### src/rtl/cnn_pkg.sv
// Shared CNN pipeline types and default dimensions used by the flattener,
// pooling stage and unflattener.
package cnn_pkg;

  typedef enum logic [1:0] {
    IDLE = 2'd0,
    FILL = 2'd1,
    HOLD = 2'd2
  } unflatten_state_t;

  localparam int DEF_NUM_FEATURES  = 2;
  localparam int DEF_POOLED_HEIGHT = 4;
  localparam int DEF_POOLED_WIDTH  = 4;
  localparam int DEF_CONV_DATA_W   = 8;

  function automatic int flattened_length(input int nf, input int h, input int w);
    return nf * h * w;
  endfunction

endpackage

### src/rtl/unflatten_index_counter.sv
// Cascaded col/row/feature wrap counters walking a feature map in flattener order.
module unflatten_index_counter #(
  parameter int NUM_FEATURES  = 2,
  parameter int POOLED_HEIGHT = 4,
  parameter int POOLED_WIDTH  = 4,
  localparam int FW = (NUM_FEATURES  > 1) ? $clog2(NUM_FEATURES)  : 1,
  localparam int RW = (POOLED_HEIGHT > 1) ? $clog2(POOLED_HEIGHT) : 1,
  localparam int CW = (POOLED_WIDTH  > 1) ? $clog2(POOLED_WIDTH)  : 1
) (
  input  logic          clock,
  input  logic          reset_n,
  input  logic          clear,
  input  logic          advance,
  output logic [FW-1:0] feature,
  output logic [RW-1:0] row,
  output logic [CW-1:0] col,
  output logic          last
);

  localparam logic [FW-1:0] FEAT_MAX = FW'(NUM_FEATURES - 1);
  localparam logic [RW-1:0] ROW_MAX  = RW'(POOLED_HEIGHT - 1);
  localparam logic [CW-1:0] COL_MAX  = CW'(POOLED_WIDTH - 1);

  assign last = (feature == FEAT_MAX) && (row == ROW_MAX) && (col == COL_MAX);

  // clear has priority so a restart discards any advance in the same cycle
  always_ff @(posedge clock or negedge reset_n) begin
    if (!reset_n) begin
      feature <= '0;
      row     <= '0;
      col     <= '0;
    end else if (clear) begin
      feature <= '0;
      row     <= '0;
      col     <= '0;
    end else if (advance) begin
      if (col == COL_MAX) begin
        col <= '0;
        if (row == ROW_MAX) begin
          row     <= '0;
          feature <= (feature == FEAT_MAX) ? '0 : feature + FW'(1);
        end else begin
          row <= row + RW'(1);
        end
      end else begin
        col <= col + CW'(1);
      end
    end
  end

endmodule

### src/rtl/unflatten_stream.sv
// Rebuilds a NUM_FEATURES x POOLED_HEIGHT x POOLED_WIDTH map from a serial
// flattened stream and holds it for the consumer until acknowledged.
module unflatten_stream
  import cnn_pkg::*;
#(
  parameter int NUM_FEATURES           = DEF_NUM_FEATURES,
  parameter int POOLED_HEIGHT          = DEF_POOLED_HEIGHT,
  parameter int POOLED_WIDTH           = DEF_POOLED_WIDTH,
  parameter int FLATTENED_LENGTH       = 32,
  parameter int CONVOLUTION_DATA_WIDTH = DEF_CONV_DATA_W
) (
  input  logic                                clock,
  input  logic                                reset_n,
  input  logic                                unflatten_start,
  input  logic [CONVOLUTION_DATA_WIDTH-1:0]   in_data,
  input  logic                                in_valid,
  output logic                                in_ready,
  output logic [CONVOLUTION_DATA_WIDTH-1:0]   unflattened_outfmap [NUM_FEATURES][POOLED_HEIGHT][POOLED_WIDTH],
  output logic                                out_valid,
  input  logic                                out_ack,
  output logic [$clog2(FLATTENED_LENGTH+1)-1:0] element_count,
  output unflatten_state_t                    state
);

  localparam int CNT_W = $clog2(FLATTENED_LENGTH + 1);
  localparam int FW = (NUM_FEATURES  > 1) ? $clog2(NUM_FEATURES)  : 1;
  localparam int RW = (POOLED_HEIGHT > 1) ? $clog2(POOLED_HEIGHT) : 1;
  localparam int CW = (POOLED_WIDTH  > 1) ? $clog2(POOLED_WIDTH)  : 1;

  if (FLATTENED_LENGTH != flattened_length(NUM_FEATURES, POOLED_HEIGHT, POOLED_WIDTH)) begin : g_len_check
    $fatal(1, "FLATTENED_LENGTH does not equal NUM_FEATURES*POOLED_HEIGHT*POOLED_WIDTH");
  end

  unflatten_state_t next_state;
  logic             clear;
  logic             advance;
  logic [FW-1:0]    feature;
  logic [RW-1:0]    row;
  logic [CW-1:0]    col;
  logic             last;

  // Handshakes: an element transfers on a rising edge where in_valid && in_ready;
  // the map transfers on a rising edge where out_valid && out_ack. Both ready
  // and valid are decoded from the state register only.
  assign in_ready  = (state == FILL);
  assign out_valid = (state == HOLD);

  unflatten_index_counter #(
    .NUM_FEATURES  (NUM_FEATURES),
    .POOLED_HEIGHT (POOLED_HEIGHT),
    .POOLED_WIDTH  (POOLED_WIDTH)
  ) u_index (
    .clock   (clock),
    .reset_n (reset_n),
    .clear   (clear),
    .advance (advance),
    .feature (feature),
    .row     (row),
    .col     (col),
    .last    (last)
  );

  always_ff @(posedge clock or negedge reset_n) begin
    if (!reset_n) state <= IDLE;
    else          state <= next_state;
  end

  always_comb begin
    next_state = state;
    clear      = 1'b0;
    advance    = 1'b0;
    unique case (state)
      IDLE: begin
        if (unflatten_start) begin
          next_state = FILL;
          clear      = 1'b1;
        end
      end
      FILL: begin
        // a start in FILL restarts and drops the element offered alongside it
        if (unflatten_start) begin
          clear = 1'b1;
        end else if (in_valid) begin
          advance = 1'b1;
          if (last) next_state = HOLD;
        end
      end
      HOLD: begin
        if (out_ack) begin
          if (unflatten_start) begin
            next_state = FILL;
            clear      = 1'b1;
          end else begin
            next_state = IDLE;
          end
        end
      end
      default: next_state = IDLE;
    endcase
  end

  always_ff @(posedge clock or negedge reset_n) begin
    if (!reset_n) begin
      element_count <= '0;
    end else if (clear) begin
      element_count <= '0;
    end else if (advance && (element_count != CNT_W'(FLATTENED_LENGTH))) begin
      element_count <= element_count + CNT_W'(1);
    end
  end

  always_ff @(posedge clock or negedge reset_n) begin
    if (!reset_n) begin
      for (int f = 0; f < NUM_FEATURES; f++)
        for (int r = 0; r < POOLED_HEIGHT; r++)
          for (int c = 0; c < POOLED_WIDTH; c++)
            unflattened_outfmap[f][r][c] <= '0;
    end else if (advance) begin
      unflattened_outfmap[feature][row][col] <= in_data;
    end
  end

endmodule
### config.mk
export PLATFORM = ihp-sg13g2
export DESIGN_NAME = unflatten_stream
export DESIGN_NICKNAME = d
export VERILOG_FILES = /design/src/rtl/cnn_pkg.sv /design/src/rtl/unflatten_index_counter.sv /design/src/rtl/unflatten_stream.sv
export SDC_FILE = /design/constraint.sdc
export NUM_CORES = 1
export LEC_CHECK = 0
export BUFFER_PORTS_ARGS = -buffer_cell sg13g2_buf_1
export CAP_MARGIN = 40
export CELL_PAD_IN_SITES_DETAIL_PLACEMENT = 0
export CELL_PAD_IN_SITES_GLOBAL_PLACEMENT = 1
export CORE_MARGIN = 20
export CORE_UTILIZATION = 40
export DETAILED_ROUTE_END_ITERATION = 6
export GPL_TIMING_DRIVEN = 0
export PLACE_DENSITY_LB_ADDON = 0.1
export SYNTH_ARGS = -nofsm -noshare
export SYNTH_HDL_FRONTEND = slang
export SYNTH_HIERARCHICAL = 1
export SYNTH_SLANG_ARGS = --single-unit
### constraint.sdc
create_clock -name clock -period 1.9 [get_ports clock]
set_clock_uncertainty 0.2 [all_clocks]
set_input_delay 0.095 -clock clock [delete_from_list [all_inputs] [get_ports clock]]
set_output_delay 0.095 -clock clock [all_outputs]
set_load 0.02 [all_outputs]
==> run_results.csv, run 1 <==
group,metric,value,unit
synthesis,synth-seq-cells,269,
clocking,cts_tree,"done",
finish,area_growth,24.6,%
synthesis,syn_area,19800,um^2
placement,hpwl,36800,um
global_routing,grt_pass1_wl,67300,um
drt,wl_per_cell,42.3,um
power_and_ir_drop,max-vdd-ir-drop,9.24,mV
critical_path,crit_arrival,1.75,ns
critical_path,cp.depth,8,
global_routing,grt_pass1_vias,7681,
drt,finalWirelength,47400,um
floorplanning,die_y,262,um
clocking,cts.sinks,269,
critical_path,reg2reg_depth,8,
synthesis,syn_avg_cell_area,28.1,um^2
synthesis,yosys_warnings,4,
job,drv_cap,0,
finish,nets,1129,
synthesis,synth_cell_types,31,
floorplanning,design.core.area,48600,um^2
power_and_ir_drop,p_sw_share,15.7,%
synthesis,synth_comb_area_leader,"multiplexers",
finish,layout_commonest_cell,"buf_1",
timing,setup_viol,0,
power_and_ir_drop,powerDensity,553,nW/um^2
critical_path,critPathBufInv,5,
synthesis,post_synth_and_or_nand_nor_area_fraction,4.46,%
critical_path,cp-endpoint,"unflattened_outfmap[116]",
timing,fin_crit_sh,93.0,%
global_routing,grt_start_max_net_pins,9,
synthesis,syn-num-nets,715,
drt,drc_errors,0,
timing,hold_viol_final,0,
critical_path,worst_path_max_delay_cell,"buf_2",
finish,diodes,0,
drt,drt-initial-drc-count,214,
global_routing,grt_use_total,8.96,%
placement,place_area,22300,um^2
critical_path,timing.rr.start,"u_index/col[0]",
critical_path,crit_type,"reg2reg",
outcome,status,"finished clean",
critical_path,end_kind,"register",
clocking,cts_buffer_depth,3,
synthesis,synth_compound_area_share,0.184,%
synthesis,synth_cells,702,
synthesis,synthFlopType,"dfrbpq_1",
drt,via_per_inst,5.95,
critical_path,cp_slowest_stage_delay,0.20,ns
finish,fin_util,50.7,%
timing,drv_fanout,0,
floorplanning,dieArea,68800,um^2
global_routing,antenna_found_initial,0,
critical_path,cp_max_fo,8,
timing,tightest_slew,0.312,ns
timing,fmax,566,MHz
critical_path,r2r_end,"unflattened_outfmap[116]",
clocking,clk_pin_slew,0.03,ns
clocking,cts-htree-levels,3,
power_and_ir_drop,switching_power,2.14,mW
timing,holdWs,0.0138,ns
drt,first_pass_iters,4,
clocking,cts-buffers-inserted,43,
global_routing,globalRouteOverflowTotal,0,
timing,rsz0062_at_grt,"false",
power_and_ir_drop,p_int,11.5,mW
critical_path,required,1.88,ns
synthesis,ys_seq_area_share,66.7,%
drt,vias,6673,
critical_path,critPathLaunchType,"register",
critical_path,startpoint,"u_index/col[0]",
power_and_ir_drop,pwr-share-comb,4.1,%
synthesis,synth_mux_area_share,23.6,%
critical_path,crit_chain,"buf_2 -> buf_2 -> buf_1 -> nand4_1 -> buf_4 -> nor2_1 -> buf_2 -> mux2_1",
timing,period_minus_slack,1.77,ns
clocking,clock_latency,0.31,ns
floorplanning,placementRows,58,
synthesis,synth_xor_area_share,0.661,%
timing,maxSlewViolCount,0,
critical_path,cpLargestDelayFamily,"buffers and inverters",
floorplanning,nWellTaps,0,
drt,drtAntennaViolNets,0,
critical_path,crit_top_cell,"buf_2",
finish,layout_common_cells,"384 x buf_1, 269 x dfrbpq_1, 257 x mux2_1",
clocking,root_buffer,"buf_8",
power_and_ir_drop,pwr-share-clk,37.8,%
placement,io_buffers,270,
power_and_ir_drop,p_seq_share,58.1,%
floorplanning,ios,279,
hold_path,hold_path.class,"in2async",
floorplanning,die_w,262,um
critical_path,r2r_slack,0.13,ns
power_and_ir_drop,p_leak,1690,nW
finish,design_area,24600,um^2
floorplanning,start_util,40.6,%
finish,drive_gt1_share,10.1,%
placement,place.gp.congestion,0.565,
timing,slew_headroom,87.6,%
## worst min-delay path by stage
stage	endpoint	slack, ns	cells past startpoint
CTS	state[0]	0.02	2
global route	state[0]	0.03	2
global placement	state[1]	0.10	4
floorplan	element_count[0]	-0.008	0
detailed placement	unflattened_outfmap[84]	0.11	1
finish	state[0]	0.01	2
## power by group through the flow
stage               clock network, mW  registers, mW  logic, mW
floorplan                           0           8.06      0.145
global placement                    0           8.12      0.502
detailed placement                  0           7.97      0.553
CTS                              5.19           7.91      0.569
global route                     5.40           7.92      0.607
finish                           5.14           7.91      0.560
## routing by layer
| metal | track usage [%] | share of wire (%) | wire [um] | up-vias |
|---|---|---|---|---|
| Metal5 | 0 | 0 | 0 | - |
| Metal4 | 0 | 0.63 | 297 | 0 |
| Metal3 | 15.5 | 49 | 23000 | 39 |
| Metal2 | 20.8 | 51 | 24100 | 3150 |
| Metal1 | - | - | - | 3484 |
## stage by stage
step / std cells / total power, mW / setup TNS, ns / setup slack, ns
finish: 1121 / 13.6 / 0 / 0.133
global route: 1121 / 13.9 / 0 / 0.00793
CTS: 1116 / 13.7 / 0 / 0.00734
detailed placement: 1051 / 8.53 / -0.597 / -0.0585
global placement: 972 / 8.63 / -1346.34 / -5.14
floorplan: 702 / 8.20 / 0 / 0.515
## what timing repair did
item                                    4_1_cts  5_1_grt
setup buffers                                 4        5
resized for setup                             0        1
gates cloned                                  0        0
hold buffers                                 11        0
endpoints found under the setup margin       24       96
pin swaps                                     2        4
hold endpoints to repair                     23        0
## state kept, by name (all words and copies together) (netlist names)
name and count:
unflattened_outfmap 256, element_count 6, state 2, u_index/col 2
u_index/row 2, u_index/feature 1
## cell families after synthesis
logic type / Yosys count
buffers and inverters: 75
AND/OR/NAND/NOR: 88
AO/OA/AOI/OAI: 4
XOR/XNOR: 9
multiplexers: 257
flip-flops: 269
## synthesized netlist by cell type (3+ instances only)
library cell | count | area, um^2
xnor2_1 | 4 | 58.1
nand4_1 | 6 | 65.3
nand2_1 | 15 | 109
nor2b_1 | 5 | 45.4
buf_1 | 33 | 240
nand3_1 | 6 | 54.4
nand2b_1 | 4 | 36.3
nor3_1 | 4 | 36.3
buf_2 | 10 | 90.7
xor2_1 | 5 | 72.6
mux2_1 | 257 | 4660
nor2_1 | 21 | 152
buf_8 | 10 | 236
inv_1 | 3 | 16.3
buf_4 | 17 | 247
dfrbpq_1 | 269 | 13200
nor4_2 | 7 | 152
nor4_1 | 3 | 32.7
nor2_2 | 4 | 43.5
## final cells by class
type                       count  area (um^2)
multi-input combinational    358         5710
clock buffer                  50         2050
buffer                        70          813
timing repair buffer         369         2820
sequential                   269        13200
fill                        2547        24000
inverter                       5         58.1
(Power assumes the default switching activity.)
==> run 2: changes to the inputs <==
==> constraint.sdc (replaced) <==
create_clock -name clock -period 1.9 [get_ports clock]
set_clock_uncertainty 0.2 [all_clocks]
set_input_delay 0.38 -clock clock [delete_from_list [all_inputs] [get_ports clock]]
set_output_delay 0.38 -clock clock [all_outputs]
set_load 0.02 [all_outputs]
==> run 2 against run 1 <==
Sequential power hardly changed. Routed wire length is 0.40% lower. Critical path depth stayed put. Largest power group unchanged. Hold slack better by 0.068 ns. Register-to-register slack hardly changed. Cell count is 0.98% lower.
==> run_results.csv, run 2 (same netlist as run 1, synthesis figures left out) <==
group,metric,value,unit
floorplanning,die_w,262,um
finish,regMostFlops,"unflattened_outfmap",
drt,drt-initial-drc-count,235,
critical_path,crit_type,"reg2reg",
finish,area_growth,23.7,%
floorplanning,dieArea,68800,um^2
timing,setup_viol,0,
clocking,cts-buffers-inserted,43,
global_routing,globalRouteOverflowTotal,0,
finish,nFillCells,2564,
timing,hold_viol_final,0,
timing,slew_headroom,87.5,%
clocking,clk_pin_slew,0.03,ns
drt,via_per_inst,5.95,
clocking,cts-htree-levels,3,
power_and_ir_drop,pwr-share-clk,37.8,%
finish,diodes,0,
power_and_ir_drop,finalPower,13.6,mW
critical_path,crit_top_cell,"buf_2",
critical_path,cp_max_fo,8,
critical_path,end_kind,"register",
clocking,clock_latency,0.31,ns
finish,multi_input_area,5710,um^2
finish,largest_reg_flops,256,
timing,fin_crit_sh,93.2,%
finish,drive_gt1_share,10.2,%
timing,fin_tns_setup,0,ns
critical_path,r2r_slack,0.13,ns
drt,wl_per_cell,42.6,um
critical_path,critPathLaunchType,"register",
power_and_ir_drop,p_int,11.5,mW
floorplanning,design.core.area,48600,um^2
hold_path,worstHoldPathCells,4,
hold_path,hold_path.class,"in2reg",
floorplanning,start_util,40.6,%
finish,reg_top3,"unflattened_outfmap: 256 flops, element_count: 6 flops",
timing,period_minus_slack,1.77,ns
power_and_ir_drop,max-vdd-ir-drop,9.21,mV
critical_path,crit_arrival,1.75,ns
drt,drc_errors,0,
finish,seq_area,13200,um^2
timing,maxSlewViolCount,0,
finish,nets,1118,
global_routing,grt_start_max_net_pins,9,
power_and_ir_drop,p_seq_share,58.2,%
placement,hpwl,36800,um
job,drv_cap,0,
global_routing,antenna_found_initial,0,
clocking,cts.sinks,269,
power_and_ir_drop,p_sw_share,15.7,%
placement,place.gp.congestion,0.565,
critical_path,crit_chain,"buf_2 -> buf_2 -> buf_1 -> nand4_1 -> buf_4 -> nor2_1 -> buf_2 -> mux2_1",
clocking,root_buffer,"buf_8",
power_and_ir_drop,p_leak,1700,nW
power_and_ir_drop,powerDensity,556,nW/um^2
placement,io_buffers,270,
global_routing,grt_pass1_vias,7648,
timing,tightest_slew,0.313,ns
timing,rsz0062_at_grt,"false",
drt,finalWirelength,47300,um
drt,first_pass_iters,4,
floorplanning,placementRows,58,
hold_path,hp-start,"out_ack",
critical_path,worst_path_max_delay_cell,"buf_2",
floorplanning,die_y,262,um
power_and_ir_drop,switching_power,2.14,mW
finish,layout_common_cells,"384 x buf_1, 269 x dfrbpq_1, 257 x mux2_1",
critical_path,cp_slowest_stage_delay,0.20,ns
floorplanning,nWellTaps,0,
drt,vias,6605,
power_and_ir_drop,pwr-share-comb,4.0,%
critical_path,timing.rr.start,"u_index/col[0]",
clocking,cts_buffer_depth,3,
critical_path,required,1.88,ns
timing,fmax,565,MHz
timing,drv_fanout,0,
global_routing,grt_pass1_wl,67200,um
clocking,cts_tree,"done",
critical_path,reg2reg_depth,8,
global_routing,grt_use_total,8.95,%
floorplanning,ios,279,
finish,layout_commonest_cell,"buf_1",
drt,drtAntennaViolNets,0,
hold_path,worstHoldEndpoint,"state[1]",
outcome,status,"finished clean",
critical_path,r2r_end,"unflattened_outfmap[116]",
==> run 2: area by class of cell <==
class                      instances  share of cell area [%]
buffer                            70                    3.32
clock buffer                      50                    8.39
inverter                           5                   0.237
multi-input combinational        358                    23.4
sequential                       269                    53.9
timing repair buffer             358                    10.8
==> run 2: metal layers <==
metal / track usage [%] / wire length [um] / vias to the layer above
Metal1: - / - / 3461
Metal2: 20.8 / 23800 / 3102
Metal3: 15.5 / 23000 / 42
Metal4: 0 / 521 / 0
Metal5: 0 / 0 / -
==> run 2: worst max-delay path by stage <==
stage	startpoint	to	slack [ns]
finish	u_index/col[0]	unflattened_outfmap[116]	0.13
global route	state[1]	unflattened_outfmap[16]	0.008
floorplan	in_valid	unflattened_outfmap[10]	0.44
global placement	reset_n	unflattened_outfmap[196]	-5.43
detailed placement	u_index/col[0]	unflattened_outfmap[116]	-0.06
CTS	u_index/col[0]	unflattened_outfmap[164]	0.007
==> run 2: critical path, delay by kind of cell, from the launching register on <==
family | cells | cell delay (ns)
buf+inv | 5 | 0.78
flops | 1 | 0.19
mux | 1 | 0.18
simple gates | 2 | 0.29
==> run 2: timing repair <==
| item | CTS | global route |
|---|---|---|
| setup buffers | 4 | 5 |
| cloned | 0 | 0 |
| gates resized for setup | 0 | 1 |
| endpoints found under the setup margin | 24 | 96 |
| hold buffers | 0 | 0 |
| pin swaps | 2 | 4 |
==> run 2: through the flow <==
step	instances	hold slack [ns]	util, %	area (um^2)	worst slack [ns]
global placement	972	0.107	44.7	21700	-5.43
CTS	1105	0.0571	50.2	24400	0.00734
finish	1110	0.0816	50.3	24400	0.130
global route	1110	0.0590	50.3	24400	0.00793
detailed placement	1051	0.107	45.9	22300	-0.0585
floorplan	702	0.138	-	19800	0.440
==> run 2: power by group through the flow <==
stage / registers (mW) / clock network, mW / logic, mW
5_1_grt: 7.92 / 5.40 / 0.593
3_3_place_gp: 8.12 / 0 / 0.502
3_5_place_dp: 7.97 / 0 / 0.553
6_report: 7.91 / 5.14 / 0.545
2_1_floorplan: 8.06 / 0 / 0.145
4_1_cts: 7.91 / 5.19 / 0.555
==> run 3: changes to the inputs <==
Settings changed: CORE_UTILIZATION 40 to 45, SKIP_CTS_REPAIR_TIMING set to 1.
==> run 3 against run 2 <==
Die area decreased by 9.5%. First-iteration DRC count is 2.1% lower. Count of clock-buffer cells in the layout unchanged. Flip-flop and latch count unchanged. Routed wire length decreased by 3.4%. Critical path depth up 1. Sequential share of layout area grew 0.10 points. Utilization grew 6.8 points. Cell area decreased by 0.19%. Hold slack improved by 0.0019 ns. Non-clock buffer count decreased by 7. Sequential power hardly changed. Highest routed layer is now Metal5.
==> run_results.csv, run 3 (same netlist as run 1, synthesis figures left out) <==
group,metric,value,unit
finish,nFillCells,2113,
global_routing,grt_use_total,9.60,%
critical_path,cpLargestDelayFamily,"buffers and inverters",
power_and_ir_drop,max-vdd-ir-drop,6.01,mV
critical_path,r2r_slack,0.12,ns
critical_path,reg2reg_depth,9,
drt,drt-metal2-wl,23300,um
power_and_ir_drop,finalPower,13.6,mW
drt,drtAntennaViolNets,0,
timing,setup_viol,0,
placement,placedCellCount,1048,
critical_path,startpoint,"state[1]",
finish,regMostFlops,"unflattened_outfmap",
clocking,cts-htree-levels,3,
outcome,status,"finished clean",
hold_path,worstHoldPathCells,4,
finish,drive_gt1_share,10.2,%
timing,fin_crit_sh,93.7,%
hold_path,worstHoldEndpoint,"state[1]",
finish,nets,1111,
finish,instances_no_fill,1103,
placement,dp_worst_setup_slack,-0.0430,ns
timing,holdWs,0.0835,ns
floorplanning,placementRows,54,
drt,finalWirelength,45600,um
timing,period_minus_slack,1.78,ns
drt,wl_metal3,22200,um
critical_path,timing.rr.start,"state[1]",
critical_path,crit_type,"reg2reg",
drt,vias,6670,
timing,fin_ws,0.119,ns
critical_path,cp_max_fo,8,
global_routing,grt_start_max_net_pins,9,
power_and_ir_drop,p_leak,1330,nW
drt,drt-initial-drc-count,230,
floorplanning,ios,279,
timing,fmax,561,MHz
critical_path,cp_slowest_stage_delay,0.21,ns
timing,tightest_slew,0.310,ns
floorplanning,dieArea,62300,um^2
clocking,cts.sinks,269,
floorplanning,design.core.area,42700,um^2
global_routing,grt_pass1_vias,7560,
timing,slew_headroom,87.6,%
critical_path,required,1.88,ns
critical_path,critPathBufInv,5,
floorplanning,die_w,250,um
placement,hpwl,35600,um
drt,first_pass_iters,4,
clocking,cts_buffer_depth,3,
finish,largest_reg_flops,256,
clocking,clock_latency,0.31,ns
clocking,cts-buffers-inserted,43,
drt,wl_per_cell,41.4,um
critical_path,end_kind,"register",
timing,fin_tns_setup,0,ns
finish,reg_top3,"unflattened_outfmap: 256 flops, element_count: 6 flops",
critical_path,crit_chain,"nand2b_2 -> buf_8 -> inv_16 -> buf_1 -> nand3_1 -> buf_4 -> nor3_1 -> buf_2 -> mux2_1",
job,drv_cap,0,
critical_path,worst_path_max_delay_cell,"buf_2",
clocking,root_buffer,"buf_8",
global_routing,grt_pass1_wl,65100,um
clocking,clk_pin_slew,0.03,ns
timing,drv_fanout,0,
finish,design_area,24400,um^2
finish,layout_common_cells,"378 x buf_1, 269 x dfrbpq_1, 257 x mux2_1",
critical_path,crit_arrival,1.76,ns
placement,place.gp.congestion,0.561,
power_and_ir_drop,powerDensity,556,nW/um^2
finish,diodes,0,
hold_path,hold_path.class,"in2reg",
timing,hold_viol_final,0,
floorplanning,nWellTaps,0,
global_routing,antenna_found_initial,0,
floorplanning,start_util,46.3,%
timing,maxSlewViolCount,0,
placement,io_buffers,270,
critical_path,r2r_end,"unflattened_outfmap[19]",
clocking,cts_tree,"done",
drt,wl_metal4,105,um
finish,fin_util,57.1,%
finish,area_growth,23.5,%
drt,top_layer_used,"Metal5",
hold_path,hp-start,"out_ack",
floorplanning,die_y,250,um
drt,drc_errors,0,
global_routing,globalRouteOverflowTotal,0,
placement,place_area,22300,um^2
drt,via_per_inst,6.05,
finish,layout_commonest_cell,"buf_1",
critical_path,critPathLaunchType,"register",
## run 3: worst max-delay path by stage
stage / slack, ns / depth (start not counted) / endpoint
after floorplan: 0.44 / 6 / unflattened_outfmap[10]
after global placement: -5.25 / 1 / unflattened_outfmap[195]
after detailed placement: -0.04 / 7 / unflattened_outfmap[117]
after CTS: -0.05 / 7 / unflattened_outfmap[117]
after global routing: -0.005 / 8 / unflattened_outfmap[46]
final: 0.12 / 9 / unflattened_outfmap[19]
## run 3: report_power, final
part           total, mW  switching [mW]  internal, mW
registers           7.92          0.0629          7.86
clock network       5.11            1.68          3.43
logic              0.531           0.368         0.163
## run 3: area by class of cell
cell class                      instances  area (um^2)  area share [%]
Sequential cell                       269        13200            54.0
Clock buffer                           50         2050            8.40
Multi-Input combinational cell        358         5720            23.4
Buffer                                 70          813            3.33
Inverter                                5         58.1           0.238
Timing Repair Buffer                  351         2590            10.6
## run 3: routing by layer
| metal | track usage, % | vias up |
|---|---|---|
| Metal1 | - | 3433 |
| Metal2 | 22.3 | 3213 |
| Metal3 | 16.6 | 22 |
| Metal4 | 0 | 2 |
| Metal5 | 0 | - |
## run 3: tightest hold or removal path, cell delays in order
cell,delay [ns]
buf_1,0.05
inv_1,0.04
nand2_1,0.04
o21ai_1,0.04
